==> config.mk <==
export PLATFORM = asap7
export DESIGN_NAME = branch_flag_unit
export DESIGN_NICKNAME = d
export VERILOG_FILES = /design/src/rtl/cpu_pkg.sv /design/src/rtl/cond_eval.sv /design/src/rtl/branch_flag_unit.sv
export SDC_FILE = /design/constraint.sdc
export NUM_CORES = 1
export LEC_CHECK = 0
export BUFFER_PORTS_ARGS = -buffer_cell BUFx4_ASAP7_75t_R
export CORE_ASPECT_RATIO = 1.5
export CORE_MARGIN = 0.5
export CORE_UTILIZATION = 39
export CORNER = BC
export CTS_CLUSTER_SIZE = 40
export DETAILED_ROUTE_END_ITERATION = 10
export MAX_ROUTING_LAYER = M5
export PLACE_DENSITY = 0.73
export SYNTH_ARGS = -nofsm -noshare
export SYNTH_HDL_FRONTEND = slang
export SYNTH_SLANG_ARGS = --single-unit
==> constraint.sdc <==
# times in ps, capacitances in fF
create_clock -name clk -period 156 [get_ports clk]
set_clock_uncertainty 15 [all_clocks]
set_input_delay 15.6 -clock clk [delete_from_list [all_inputs] [get_ports clk]]
set_output_delay 15.6 -clock clk [all_outputs]
set_load 5 [all_outputs]
==> src/rtl/cpu_pkg.sv <==
// Shared CPU types: branch condition codes, condition-flag struct and
// the branch-resolution FSM state encoding.
package cpu_pkg;

  typedef enum logic [2:0] {
    BR_NE     = 3'b000,
    BR_EQ     = 3'b001,
    BR_GT     = 3'b010,
    BR_LT     = 3'b011,
    BR_GE     = 3'b100,
    BR_LE     = 3'b101,
    BR_OVF    = 3'b110,
    BR_ALWAYS = 3'b111
  } br_cond_t;

  typedef struct packed {
    logic n;
    logic z;
    logic v;
  } flag_t;

  typedef enum logic [1:0] {
    ST_IDLE = 2'd0,
    ST_WAIT = 2'd1,
    ST_RESP = 2'd2
  } br_state_t;

endpackage

==> src/rtl/cond_eval.sv <==
// Pure combinational branch-condition evaluator; shared with the decode-stage
// predictor so both agree on what each condition code means.
module cond_eval
  import cpu_pkg::*;
(
  input  br_cond_t cond,
  input  flag_t    f,
  output logic     taken
);

  always_comb begin
    taken = 1'b0;
    case (cond)
      BR_NE:     taken = ~f.z;
      BR_EQ:     taken = f.z;
      BR_GT:     taken = ~f.z & ~f.n;
      BR_LT:     taken = f.n;
      BR_GE:     taken = ~f.n;
      BR_LE:     taken = f.n | f.z;
      BR_OVF:    taken = f.v;
      BR_ALWAYS: taken = 1'b1;
      default:   taken = 1'b0;
    endcase
  end

endmodule

==> src/rtl/branch_flag_unit.sv <==
// ALU-result consumer: holds architectural N/Z/V flags, counts in-flight
// flag-setting ops and resolves conditional-branch queries from decode.
module branch_flag_unit
  import cpu_pkg::*;
#(
  parameter  int MAX_PENDING = 3,
  localparam int CNT_W       = $clog2(MAX_PENDING + 1)
) (
  input  logic             clk,
  input  logic             rst_n,
  input  logic             flag_issue,
  input  logic             ALU_done,
  input  logic             N,
  input  logic             Z,
  input  logic             V,
  input  logic             flush,
  input  logic             br_valid,
  input  logic [2:0]       br_cond,
  output logic             br_ready,
  output logic             res_valid,
  output logic             res_taken,
  input  logic             res_ready,
  output logic [2:0]       flags,
  output logic [CNT_W-1:0] pending,
  output logic             err,
  output br_state_t        state_dbg
);

  localparam logic [CNT_W-1:0] PEND_MAX = CNT_W'(MAX_PENDING);

  // Handshakes: a query transfers on a cycle where br_valid && br_ready;
  // a resolution transfers on a cycle where res_valid && res_ready.
  // res_valid/res_taken stay stable until that transfer; a flush drops both.

  flag_t            flags_q, flags_next;
  logic [CNT_W-1:0] pend_q, pend_next;
  logic             err_q, err_next;

  br_state_t        state, state_next;
  br_cond_t         cond_q, cond_next, eval_cond;
  logic             taken_q, taken_next;
  logic             eval_taken;

  // Counter and flag register next-state; flush overrides counting.
  always_comb begin
    pend_next  = pend_q;
    err_next   = err_q;
    flags_next = ALU_done ? flag_t'({N, Z, V}) : flags_q;
    if (flush) begin
      pend_next = '0;
    end else if (flag_issue && !ALU_done) begin
      if (pend_q == PEND_MAX) err_next = 1'b1;
      else                    pend_next = pend_q + CNT_W'(1);
    end else if (ALU_done && !flag_issue) begin
      if (pend_q == '0) err_next = 1'b1;
      else              pend_next = pend_q - CNT_W'(1);
    end
  end

  // In IDLE the live request is evaluated; in WAIT the captured one.
  assign eval_cond = (state == ST_IDLE) ? br_cond_t'(br_cond) : cond_q;

  cond_eval u_cond_eval (
    .cond  (eval_cond),
    .f     (flags_next),
    .taken (eval_taken)
  );

  always_comb begin
    state_next = state;
    cond_next  = cond_q;
    taken_next = taken_q;
    if (flush) begin
      state_next = ST_IDLE;
      taken_next = 1'b0;
    end else begin
      case (state)
        ST_IDLE: begin
          if (br_valid) begin
            cond_next = br_cond_t'(br_cond);
            if (pend_next == '0) begin
              taken_next = eval_taken;
              state_next = ST_RESP;
            end else begin
              state_next = ST_WAIT;
            end
          end
        end
        ST_WAIT: begin
          if (pend_next == '0) begin
            taken_next = eval_taken;
            state_next = ST_RESP;
          end
        end
        ST_RESP: begin
          if (res_ready) state_next = ST_IDLE;
        end
        default: state_next = ST_IDLE;
      endcase
    end
  end

  always_ff @(posedge clk or negedge rst_n) begin
    if (!rst_n) begin
      state   <= ST_IDLE;
      cond_q  <= BR_NE;
      taken_q <= 1'b0;
      flags_q <= '0;
      pend_q  <= '0;
      err_q   <= 1'b0;
    end else begin
      state   <= state_next;
      cond_q  <= cond_next;
      taken_q <= taken_next;
      flags_q <= flags_next;
      pend_q  <= pend_next;
      err_q   <= err_next;
    end
  end

  assign br_ready  = (state == ST_IDLE);
  assign res_valid = (state == ST_RESP);
  assign res_taken = taken_q;
  assign flags     = flags_q;
  assign pending   = pend_q;
  assign err       = err_q;
  assign state_dbg = state;

endmodule

# Word level (Yosys, flattened, before mapping)
# Cells that the tools add are included.
totals:
  out_inout_bits: 11
  in_bits: 13
  reg_bits: 12
  elab_cells: 66
classes:
  eq_ne: 14
  muxes: 22
  add_sub_neg: 2
  bitwise: 5
  reduce_logical: 15
op_table:
  columns: ["cell", "n"]
  rows:
  - ["$mux 2", 10]
  - ["$eq 3x3->1 const B", 4]
  - ["$pmux 1 s8", 1]
  - ["$mux 1", 7]
  - ["$eq 3x2->1 const B", 2]
  - ["$logic_not 2->1", 3]
  - ["$mux 3", 2]
  - ["$ne 3x3->1 const B", 2]
  - ["$pmux 2 s3", 1]
  - ["$reduce_and 3->1", 2]
  - ["$eq 2x2->1 const B", 2]
  - ["$reduce_and 4->1", 1]
  - ["$reduce_bool 2->1", 2]
  - ["$eq 3x1->1 const B", 1]
  - ["$logic_not 3->1", 1]
  - ["$ne 3x2->1 const B", 1]
  - ["$not 1->1", 3]
  - ["$reduce_bool 3->1", 1]
  - ["$add 2x1->2 const B", 1]
  - ["$eq 2x1->1 const B", 1]
  - ["$logic_and 1x1->1", 2]
  - ["$logic_not 1->1", 2]
  - ["$ne 2x1->1 const B", 1]
  - ["$pmux 1 s2", 1]
  - ["other kinds (4)", 4]

# Logic depth before layout (Yosys ltp)
# Gate-level depths: netlist (run 1).
logic_depth:
  word_depth: 10
  mapped_depth: 6
  depth_no_buf: 5

# Hierarchy
# From an unflattened synthesis (run 1), not the netlist that was laid out.
unflattened:
  hier_cells: 87
  area_unflattened_um2: 11.227
by_module_without_submodules:
  columns: ["mod", "cells_each", "area_per_inst_um2", "seq_area_each_um2", "instances"]
  rows:
  - ["branch_flag_unit", 73, 9.783, 4.549, 1]
  - ["cond_eval", 14, 1.443, 0.000, 1]

# Least setup slack after synthesis (run 1)
# OpenSTA, ideal clock, no wires.
synth_path:
  path_kind: "reg2reg"
  startpoint: "register state[0], in the netlist state_dbg[0]"
  endpoint: "register cond_q[0]"
  path_stages_with_launch: 6
  setup_time_ps: 14.7
  arrival_time_ps: 152.1
  setup_slack_ps: -25.8
  path_cell_list: "DFFASRHQNx1 -> NAND2x2 -> INVx2 -> AND3x1 -> NAND2x1 -> OA21x2"
synth_via:
  elab_chain_cells: 2
synth_lines:
  columns: ["element", "line_no", "source"]
  rows:
  - ["start: declaration", "branch_flag_unit.sv:39", "br_state_t state, state_next;"]
  - ["start signal: assignment", "branch_flag_unit.sv:112", "state <= state_next;"]
  - ["$logic_not 2->1", null, null]
  - ["named net br_ready", "branch_flag_unit.sv:19", "output logic br_ready,"]
  - ["$reduce_and 3->1 (no line)", null, null]
  - ["end signal: assignment", "branch_flag_unit.sv:113", "cond_q <= cond_next;"]
  - ["end: declaration", "branch_flag_unit.sv:40", "br_cond_t cond_q, cond_next, eval_cond;"]
# The timed path passes the listed nets, and every way through them passes these cells.
# A chain may end at the register's enable or synchronous reset.

# Worst setup path in the final report (run 1)
layout_path:
  startpoint: "register state[0], in the netlist state_dbg[0]"
  endpoint: "register taken_q, in the netlist res_taken"
layout_via:
  elab_chain_cells: 8
  word_cells_on_any_way: 19
layout_lines:
  columns: ["element", "line_no", "source"]
  rows:
  - ["$logic_not 2->1", "branch_flag_unit.sv:61, branch_flag_unit.sv:77", null]
  - ["$mux 3", "branch_flag_unit.sv:61", "assign eval_cond = (state == ST_IDLE) ? br_cond_t'(br_cond) : cond_q;"]
  - ["$eq 3x3->1 (tied with other cells)", "cond_eval.sv:13", "case (cond)"]
  - ["$pmux 1 s8", "cond_eval.sv:13", null]
  - ["$mux 1", "branch_flag_unit.sv:81, branch_flag_unit.sv:90", null]
  - ["$mux 1", "branch_flag_unit.sv:79", "if (br_valid) begin"]
  - ["$pmux 1 s2", "branch_flag_unit.sv:77", "case (state)"]
  - ["$mux 1", "branch_flag_unit.sv:73", "if (flush) begin"]
  - ["end signal: assignment", "branch_flag_unit.sv:114", "taken_q <= taken_next;"]
  - ["end: declaration", "branch_flag_unit.sv:41", "logic taken_q, taken_next;"]
# Parallel ways exist; a longest one is shown, timed or not. The select of a mux whose other input is x is not followed.

==> results.yml, run 1 <==
sta:
  rsz0062_at_grt: "yes"
  slew_viol_final: 0
  fin_tns_setup_ps: -163
  slew_headroom: 0.866
  max_freq_ghz: 5.57
  fin_crit_ps: 179
  period_share: 1.15
  tightest_slew_ps: 42.8
  setup_ws_ps: -23.5
  setup_viol: 9
  final-hold-violation-count: 0
cts:
  cts_max_level: 1
  cts_tree: "done"
  numCtsBuffers: 3
  clock_path_buffers: 2
  cts_sinks: 12
  cts-root-buf: "BUFx2"
  clkTransAtPathRegs_ps: 16
  clkLatencyLatePin_ps: 30
worst_setup_path:
  r2r_slack_ps: -23
  cp-start-kind: "flop"
  criticalPathCategory: "flop to flop"
  cp-end-kind: "flop"
  reg2regPathDepth: 6
  r2r-start: "state_dbg[0]$_DFFE_PN0P_"
  r2r-end: "res_taken$_DFFE_PN0P_"
  required_ps: 168
  critPathMaxFanout: 5
  critical_path_arrival_ps: 192
logic_synthesis:
  synth_async_sr_flop_share: 1.00
  ys.warnings.count: 1
  ys_types: 25
  synth_most_common_cell: "INVx1"
  synthCells: 99
  ys_top_cells_by_area: "DFFASRHQNx1 (38%), AO21x1 (10%), AND2x2 (5.8%)"
  synth_area_per_cell_um2: 0.122
  ys_ff_latch: 12
  seq_area_frac_synth: 0.376
  synth_ff_type: "DFFASRHQNx1"
  yosys-top-cells-count: "INVx1 (16), AO21x1 (14), DFFASRHQNx1 (12)"
  synth_top_area_frac: 0.376
  syn_area_um2: 12.1
  yosysTopAreaCell: "DFFASRHQNx1"
finish:
  final_cell_area_um2: 19.0
  fin_nets: 177
  drive_gt1_frac: 0.506
  area_delta_synth_final_pct: 57.5
  ff_latch_area_um2: 4.55
  multi_input_area_um2: 6.33
  diodes: 0
  fillCellCount: 179
  fin_cells: 212
power:
  clockPowerShare: 0.164
  combPwrFrac: 0.520
  power_mw: 0.389
  seq_power_share: 0.316
  power.switching_mw: 0.139
  switching_share: 0.359
  p_int_mw: 0.249
  power.density_nw_per_um2: 20400
  ir_worst_vdd_v: 0.00639
  leakagePower_nw: 11.2
global_route:
  grt-busiest-layer: "M3"
  use_m4: 0.0125
  grt_util_all_layers: 0.0982
  m2_usage: 0.147
  grt_pass1_wl_um: 408
  grt_max_degree: 13
  grt_pass1_vias: 1052
  use_m3: 0.168
  overflow: 0
detailed_routing:
  post-route-drc-count: 0
  wirelength_um: 235
  drt_iter0_markers: 7
  dr.pass1.iters: 2
  wl_per_cell_um: 1.11
  drtAntennaViolNets: 0
  viasPerCell: 4.92
  vias: 1044
floorplan:
  start_util: 0.400
  die_y_um: 7.82
  num_rows: 25
  dieArea_um2: 43.4
  num_io_pins: 24
  fp.dieW_um: 5.55
  core-area_um2: 30.3
min_path:
  holdCritPathClass: "input pin to flop"
  min-delay-start: "br_cond[1]"
  min_path_cells: 3
  hold_end: "cond_q[1]$_DFFE_PN0P_"
flow_run:
  cap_violations: 0
place:
  port_buffers: 23
  placed_cell_area_um2: 17.0
  gp_congestion: 0.567
  dp_hpwl_um: 179
  dpl_worst_slack_ps: -24.3
  dp.cells: 190
outcome:
  violations: "negative setup slack"
  status: "complete, but fails checks"
## layout make-up
type / count / area share
Clock buffer: 3 / 0.0115
Inverter: 19 / 0.0475
Multi-Input combinational cell: 64 / 0.332
Sequential cell: 12 / 0.239
Tap cell: 50 / 0.0766
Tie cell: 12 / 0.0276
Timing Repair Buffer: 52 / 0.266
## placed cells by master, fill, tap and decap left out, types with 2 or more instances in the layout
cell type | Yosys | final
OR3x1 | 3 | 3
DFFASRHQNx1 | 12 | 12
AND3x1 | 3 | 2
AND4x1 | 3 | 3
AO32x1 | 3 | 3
BUFx2 | 1 | 16
AO21x1 | 14 | 14
OA21x2 | 5 | 5
BUFx4 | 0 | 18
INVx2 | 3 | 3
NOR2x1 | 5 | 5
INVx1 | 16 | 15
BUFx6f | 1 | 7
NAND2x1 | 8 | 8
TIEHIx1 | 1 | 12
AND2x2 | 8 | 8
OAI21x1 | 2 | 2
OR2x2 | 3 | 3
BUFx3 | 1 | 13
## per-stage QoR
stage                      util  hold WS, ps
after CTS                 0.624         1.86
after global placement    0.562         10.2
final                     0.629         1.65
after detailed placement  0.562         10.2
after global routing      0.629         1.95
after floorplan               -        -16.3
## flip-flops by register name, indices dropped and copies added (netlist names)
register,flops
cond_q,3
err,1
pending,2
state_dbg,2
res_taken,1
flags,3
## worst max path at each step
stage                                   startpoint                    end  cells after the start
after global routing      state_dbg[0]$_DFFE_PN0P_  res_taken$_DFFE_PN0P_                      6
after detailed placement  state_dbg[0]$_DFFE_PN0P_  res_taken$_DFFE_PN0P_                      6
after global placement    state_dbg[0]$_DFFE_PN0P_  res_taken$_DFFE_PN0P_                      6
after floorplan           state_dbg[0]$_DFFE_PN0P_  res_taken$_DFFE_PN0P_                      5
after CTS                 state_dbg[0]$_DFFE_PN0P_  res_taken$_DFFE_PN0P_                      6
final                     state_dbg[0]$_DFFE_PN0P_  res_taken$_DFFE_PN0P_                      6
## per-layer routing
| metal | wire [um] | vias up |
|---|---|---|
| M7 | 0 | - |
| M3 | 129 | 42 |
| M1 | - | 436 |
| M4 | 11 | 16 |
| M6 | 0 | 0 |
| M2 | 82 | 550 |
| M5 | 11 | 0 |
## critical path, cell delays in order, from the launching register on
cell and delay [ps]:
DFFASRHQNx1 56, BUFx3 21, INVx2 6, OR3x1 20, AND3x1 12, OA211x2 24, AO32x1 23
## repair_timing
action,in CTS,in global routing
gates resized for setup,10,2
pin swaps,4,9
cloned,0,0
hold buffers,13,0
setup buffers,5,1
endpoints found under the hold margin,19,0
endpoints found under the setup margin,11,11
## power by group through the flow
stage / clock (mW) / combinational, mW / sequential (mW)
floorplan: 0 / 0.123 / 0.124
global placement: 0 / 0.176 / 0.125
detailed placement: 0 / 0.178 / 0.125
CTS: 0.0646 / 0.199 / 0.123
global route: 0.0664 / 0.209 / 0.124
finish: 0.0637 / 0.202 / 0.123
## logic make-up (layout without fill, tap and decap cells)
logic type / count (synthesis) / after routing / share of synthesized area
AOI/OAI and AO/OA: 27 / 27 / 0.230
xor gates and xnor gates: 2 / 2 / 0.0265
adders and majority gates: 1 / 1 / 0.0109
buffers and inverters: 22 / 74 / 0.0977
DFF: 12 / 12 / 0.376
other: 1 / 12 / 0.00362
and+or+nand+nor: 34 / 34 / 0.255
Note: power is estimated with default switching activity, not from simulation.
==> run 2: changes to the inputs <==
--- a/config.mk
+++ b/config.mk
@@ -5,15 +5,17 @@
 export SDC_FILE = /design/constraint.sdc
 export NUM_CORES = 1
 export LEC_CHECK = 0
-export BUFFER_PORTS_ARGS = -buffer_cell BUFx4_ASAP7_75t_R
 export CORE_ASPECT_RATIO = 1.5
 export CORE_MARGIN = 0.5
 export CORE_UTILIZATION = 39
 export CORNER = BC
 export CTS_CLUSTER_SIZE = 40
 export DETAILED_ROUTE_END_ITERATION = 10
+export DONT_BUFFER_PORTS = 1
 export MAX_ROUTING_LAYER = M5
-export PLACE_DENSITY = 0.73
+export PLACE_DENSITY = 0.66
 export SYNTH_ARGS = -nofsm -noshare
 export SYNTH_HDL_FRONTEND = slang
+export SYNTH_HIERARCHICAL = 1
+export SYNTH_MINIMUM_KEEP_SIZE = 0
 export SYNTH_SLANG_ARGS = --single-unit
==> results.yml, run 2 <==
outcome:
  status: "complete, but fails checks"
  violations: "negative setup slack"
logic_synthesis:
  seq_area_frac_synth: 0.405
  synth_async_sr_flop_share: 1.00
  ys.warnings.count: 33
  ys_ff_latch: 12
  ys_types: 25
  synth_top_area_frac: 0.405
  synth_area_per_cell_um2: 0.129
  synth_ff_type: "DFFASRHQNx1"
  yosys-top-cells-count: "DFFASRHQNx1 (12), INVx1 (12), AO21x1 (9)"
  syn_area_um2: 11.2
  ys_top_cells_by_area: "DFFASRHQNx1 (41%), AO21x1 (7.0%), OA21x2 (6.4%)"
  synthCells: 87
  yosysTopAreaCell: "DFFASRHQNx1"
sta:
  tightest_slew_ps: 40.4
  slew_headroom: 0.874
  final-hold-violation-count: 0
  fin_crit_ps: 206
  fin_hold_ws_ps: 1.39
  period_share: 1.32
  setup_viol: 4
  setup_ws_ps: -49.6
  rsz0062_at_grt: "yes"
  slew_viol_final: 0
  max_freq_ghz: 4.86
finish:
  diodes: 0
  mostFrequentLayoutCell: "BUFx2"
  area_delta_synth_final_pct: 58.3
  finish.utilization: 0.635
  fin_nets: 166
  fillCellCount: 171
  final_cell_mix: "BUFx2 (33), BUFx3 (15), DFFASRHQNx1 (12), TIEHIx1 (12)"
  drive_gt1_frac: 0.570
detailed_routing:
  viasPerCell: 4.81
  drt_iter0_markers: 7
  drtAntennaViolNets: 0
  wl_per_cell_um: 1.15
  wl_m2_um: 75
  dr_wl_m3_um: 130
  vias: 958
  wirelength_um: 229
  post-route-drc-count: 0
  wl_m4_um: 15
  dr.pass1.iters: 3
place:
  port_buffers: 0
  gp_congestion: 0.531
  dp_hpwl_um: 176
floorplan:
  num_io_pins: 24
  die_y_um: 7.57
  fp.dieW_um: 5.38
  start_util: 0.401
  dieArea_um2: 40.7
  core-area_um2: 28.0
  num_rows: 24
power:
  power.density_nw_per_um2: 19700
  leakagePower_nw: 9.91
  ir_worst_vdd_v: 0.00434
global_route:
  overflow: 0
  grt_max_degree: 13
  grt_pass1_vias: 1004
  grt_util_all_layers: 0.102
  grt_pass1_wl_um: 400
min_path:
  hold_end: "cond_q[1]$_DFFE_PN0P_"
  min-delay-start: "br_cond[1]"
  min_path_cells: 5
  holdCritPathClass: "input pin to flop"
worst_setup_path:
  cp-end-kind: "flop"
  r2r-end: "res_taken$_DFFE_PN0P_"
  r2r_slack_ps: -50
  cp-start-kind: "flop"
  critical_path_arrival_ps: 209
  criticalPathCategory: "flop to flop"
  required_ps: 159
  r2r-start: "state_dbg[1]$_DFFE_PN0P_"
  reg2regPathDepth: 7
  critPathMaxFanout: 7
cts:
  cts_max_level: 1
  cts-root-buf: "BUFx2"
  clkTransAtPathRegs_ps: 16
  cts_sinks: 12
  clock_path_buffers: 2
  clkLatencyLatePin_ps: 30
  cts_tree: "done"
  numCtsBuffers: 3
flow_run:
  cap_violations: 0
## run 2: per-layer routing
metal | part of all wire | GRT usage
M7 | 0 | -
M6 | 0 | -
M5 | 0.039 | 0.0348
M4 | 0.066 | 0.0194
M3 | 0.57 | 0.173
M2 | 0.33 | 0.152
## run 2: worst max-delay path by stage
stage / end / slack (ps) / from
floorplan: res_taken$_DFFE_PN0P_ / -67 / state_dbg[0]$_DFFE_PN0P_
global placement: res_taken$_DFFE_PN0P_ / -49 / state_dbg[1]$_DFFE_PN0P_
detailed placement: res_taken$_DFFE_PN0P_ / -50 / state_dbg[1]$_DFFE_PN0P_
CTS: res_taken$_DFFE_PN0P_ / -49 / state_dbg[1]$_DFFE_PN0P_
global route: res_taken$_DFFE_PN0P_ / -55 / state_dbg[1]$_DFFE_PN0P_
finish: res_taken$_DFFE_PN0P_ / -50 / state_dbg[1]$_DFFE_PN0P_
## run 2: critical path: stages, from the launching register on
cell,delay (ps)
DFFASRHQNx1,51
NAND2x2,17
OR2x2,17
OA21x2,24
OR2x2,17
AO221x1,17
OA21x2,15
AO32x2,19
## run 2: kinds of logic (layout without fill, tap and decap cells)
logic type                 Yosys count  after routing  share of synthesized area
buffers and inverters               19             72                     0.0987
and+or+nand+nor                     29             29                      0.238
adders and majority gates            1              1                     0.0117
AOI/OAI and AO/OA                   25             25                      0.243
DFF                                 12             12                      0.405
other                                1             12                    0.00390
## run 2: timing repair
action	in CTS	in global routing
endpoints found under the setup margin	6	7
hold buffers	30	0
pin swaps	5	1
hold endpoints to repair	24	0
cloned	0	0
setup buffers	1	1
gates resized for setup	12	1
## run 2: metrics by stage
stage | setup slack (ps) | TNS, ps | power, mW | instance area [um^2] | instances
2_1_floorplan | -67.0 | -68.7 | 0.221 | 11.8 | 98
3_3_place_gp | -49.0 | -49.1 | 0.256 | 14.9 | 166
3_5_place_dp | -49.7 | -49.7 | 0.257 | 14.9 | 166
4_1_cts | -49.5 | -74.0 | 0.349 | 17.8 | 199
5_1_grt | -54.5 | -92.8 | 0.361 | 17.8 | 199
6_report | -49.6 | -73.7 | 0.349 | 17.8 | 199
## run 2: where the power goes
group	internal, mW	switching (mW)
clock network	0.0260	0.0370
registers	0.104	0.00806
logic	0.0942	0.0798
## run 2: layout make-up
cell class	count	area (um^2)	share of cell area
Clock buffer	3	0.219	0.0123
Inverter	17	0.919	0.0517
Multi-Input combinational cell	55	5.64	0.317
Sequential cell	12	4.55	0.256
Tap cell	48	1.40	0.0788
Tie cell	12	0.525	0.0295
Timing Repair Buffer	52	4.52	0.254
==> run 3: changes to the inputs <==
--- a/config.mk
+++ b/config.mk
@@ -13,7 +13,7 @@
 export DETAILED_ROUTE_END_ITERATION = 10
 export DONT_BUFFER_PORTS = 1
 export MAX_ROUTING_LAYER = M5
-export PLACE_DENSITY = 0.66
+export PLACE_DENSITY = 0.64
 export SYNTH_ARGS = -nofsm -noshare
 export SYNTH_HDL_FRONTEND = slang
 export SYNTH_HIERARCHICAL = 1
==> constraint.sdc (replaced) <==
# times in ps, capacitances in fF
create_clock -name clk -period 244 [get_ports clk]
set_clock_uncertainty 15 [all_clocks]
set_input_delay 24.4 -clock clk [delete_from_list [all_inputs] [get_ports clk]]
set_output_delay 24.4 -clock clk [all_outputs]
set_load 5 [all_outputs]
==> results.yml, run 3 (same netlist as run 2, synthesis figures left out) <==
outcome:
  status: "completed"
sta:
  max_freq_ghz: 4.67
  tightest_slew_ps: 55.2
  slew_headroom: 0.828
  fin_hold_ws_ps: 1.63
  setup_viol: 0
  rsz0062_at_grt: "no"
  setup_ws_ps: 29.7
  fin_tns_setup_ps: 0
  slew_viol_final: 0
  fin_crit_ps: 214
  final-hold-violation-count: 0
  period_share: 0.878
worst_setup_path:
  required_ps: 248
  r2r_slack_ps: 30
  r2r-end: "res_taken$_DFFE_PN0P_"
  startpoint: "state_dbg[1]$_DFFE_PN0P_"
  critPathCapture: "res_taken$_DFFE_PN0P_"
  critPathMaxFanout: 7
  cp-start-kind: "flop"
  reg2regPathDepth: 7
  r2r-start: "state_dbg[1]$_DFFE_PN0P_"
  criticalPathCategory: "flop to flop"
  cp-end-kind: "flop"
  critical_path_arrival_ps: 218
place:
  dp_hpwl_um: 164
  gp_congestion: 0.543
  dpl_worst_slack_ps: 31.5
  port_buffers: 0
cts:
  clock_path_buffers: 2
  cts_max_level: 1
  cts-root-buf: "BUFx2"
  clkTransAtPathRegs_ps: 17
  cts_sinks: 12
  cts_resized: 0
  numCtsBuffers: 3
  cts_tree: "done"
  clkLatencyLatePin_ps: 31
detailed_routing:
  drtAntennaViolNets: 0
  wirelength_um: 211
  post-route-drc-count: 0
  wl_per_cell_um: 1.23
  viasPerCell: 4.99
  vias: 859
  drt_iter0_markers: 3
  dr.pass1.iters: 2
global_route:
  grt_pass1_wl_um: 364
  grt_max_degree: 13
  grt_util_all_layers: 0.0944
  overflow: 0
  grt_pass1_vias: 898
floorplan:
  start_util: 0.401
  dieArea_um2: 40.7
  fp.dieW_um: 5.38
  die_y_um: 7.57
  num_io_pins: 24
  core-area_um2: 28.0
  num_rows: 24
power:
  power.density_nw_per_um2: 14300
  leakagePower_nw: 7.34
  p_int_mw: 0.141
  ir_worst_vdd_v: 0.00275
  switching_share: 0.348
  clockPowerShare: 0.280
  seq_power_share: 0.339
  combPwrFrac: 0.381
  power.switching_mw: 0.0750
finish:
  mostFrequentLayoutCell: "BUFx2"
  final_cell_mix: "BUFx2 (25), INVx1 (12), DFFASRHQNx1 (12), TIEHIx1 (12), AO21x1 (9)"
  ff_latch_area_um2: 4.55
  multi_input_area_um2: 5.58
  drive_gt1_frac: 0.452
  fillCellCount: 165
  diodes: 0
  area_delta_synth_final_pct: 34.3
  fin_nets: 138
  finish.utilization: 0.539
min_path:
  holdCritPathClass: "input pin to asynchronous set/reset pin"
flow_run:
  cap_violations: 0
run 3: cell types whose count changed in the layout (fill, tap and decap cells not counted), sizes merged:
cell  delta
BUF     -27
run 3: repair_timing:
action | CTS | global route
hold endpoints to repair | 24 | 0
setup buffers | 0 | 0
hold buffers | 22 | 0
run 3: metal layers:
layer	share of wire	wire (um)	vias to the layer above	track usage
M6	0	0	0	-
M5	0.071	15	0	0.0411
M7	0	0	-	-
M1	-	-	347	-
M3	0.55	116	44	0.161
M4	0.071	15	20	0.0248
M2	0.30	64	448	0.125
run 3: worst max-delay path: stages, from the launching register on:
cell         delay (ps)
DFFASRHQNx1          55
NAND2x2              20
OR2x2                18
OA21x2               24
OR2x2                18
AO221x1              17
OA21x2               16
AO32x2               19
run 3: through the flow:
step,cell area [um^2],total power [mW],instances
final,15.1,0.216,172
after global routing,15.1,0.223,172
after CTS,15.1,0.217,172
after detailed placement,13.1,0.144,146
after global placement,13.1,0.143,146
after floorplan,11.8,0.140,98
run 3: layout make-up:
class                           instances  share of cell area
Clock buffer                            4              0.0261
Sequential cell                        12               0.302
Tie cell                               12              0.0348
Timing Repair Buffer                   24               0.118
Inverter                               17              0.0561
Multi-Input combinational cell         55               0.370
Tap cell                               48              0.0928
run 3: worst min-delay path by stage:
stage / from / cells past startpoint / slack, ps / end
after floorplan: rst_n / 0 / -8 / cond_q[0]$_DFFE_PN0P_
after global placement: rst_n / 0 / -7 / pending[0]$_DFF_PN0_
after detailed placement: rst_n / 0 / -7 / pending[0]$_DFF_PN0_
after CTS: rst_n / 3 / 1 / pending[0]$_DFF_PN0_
after global routing: br_cond[0] / 3 / 1 / cond_q[0]$_DFFE_PN0P_
final: rst_n / 3 / 2 / pending[1]$_DFF_PN0_
run 3: power groups by stage:
stage / clock network, mW / logic, mW / registers, mW
after global placement: 0 / 0.0683 / 0.0745
after floorplan: 0 / 0.0657 / 0.0740
after global routing: 0.0639 / 0.0859 / 0.0734
after detailed placement: 0 / 0.0690 / 0.0746
after CTS: 0.0616 / 0.0825 / 0.0731
final: 0.0603 / 0.0822 / 0.0731
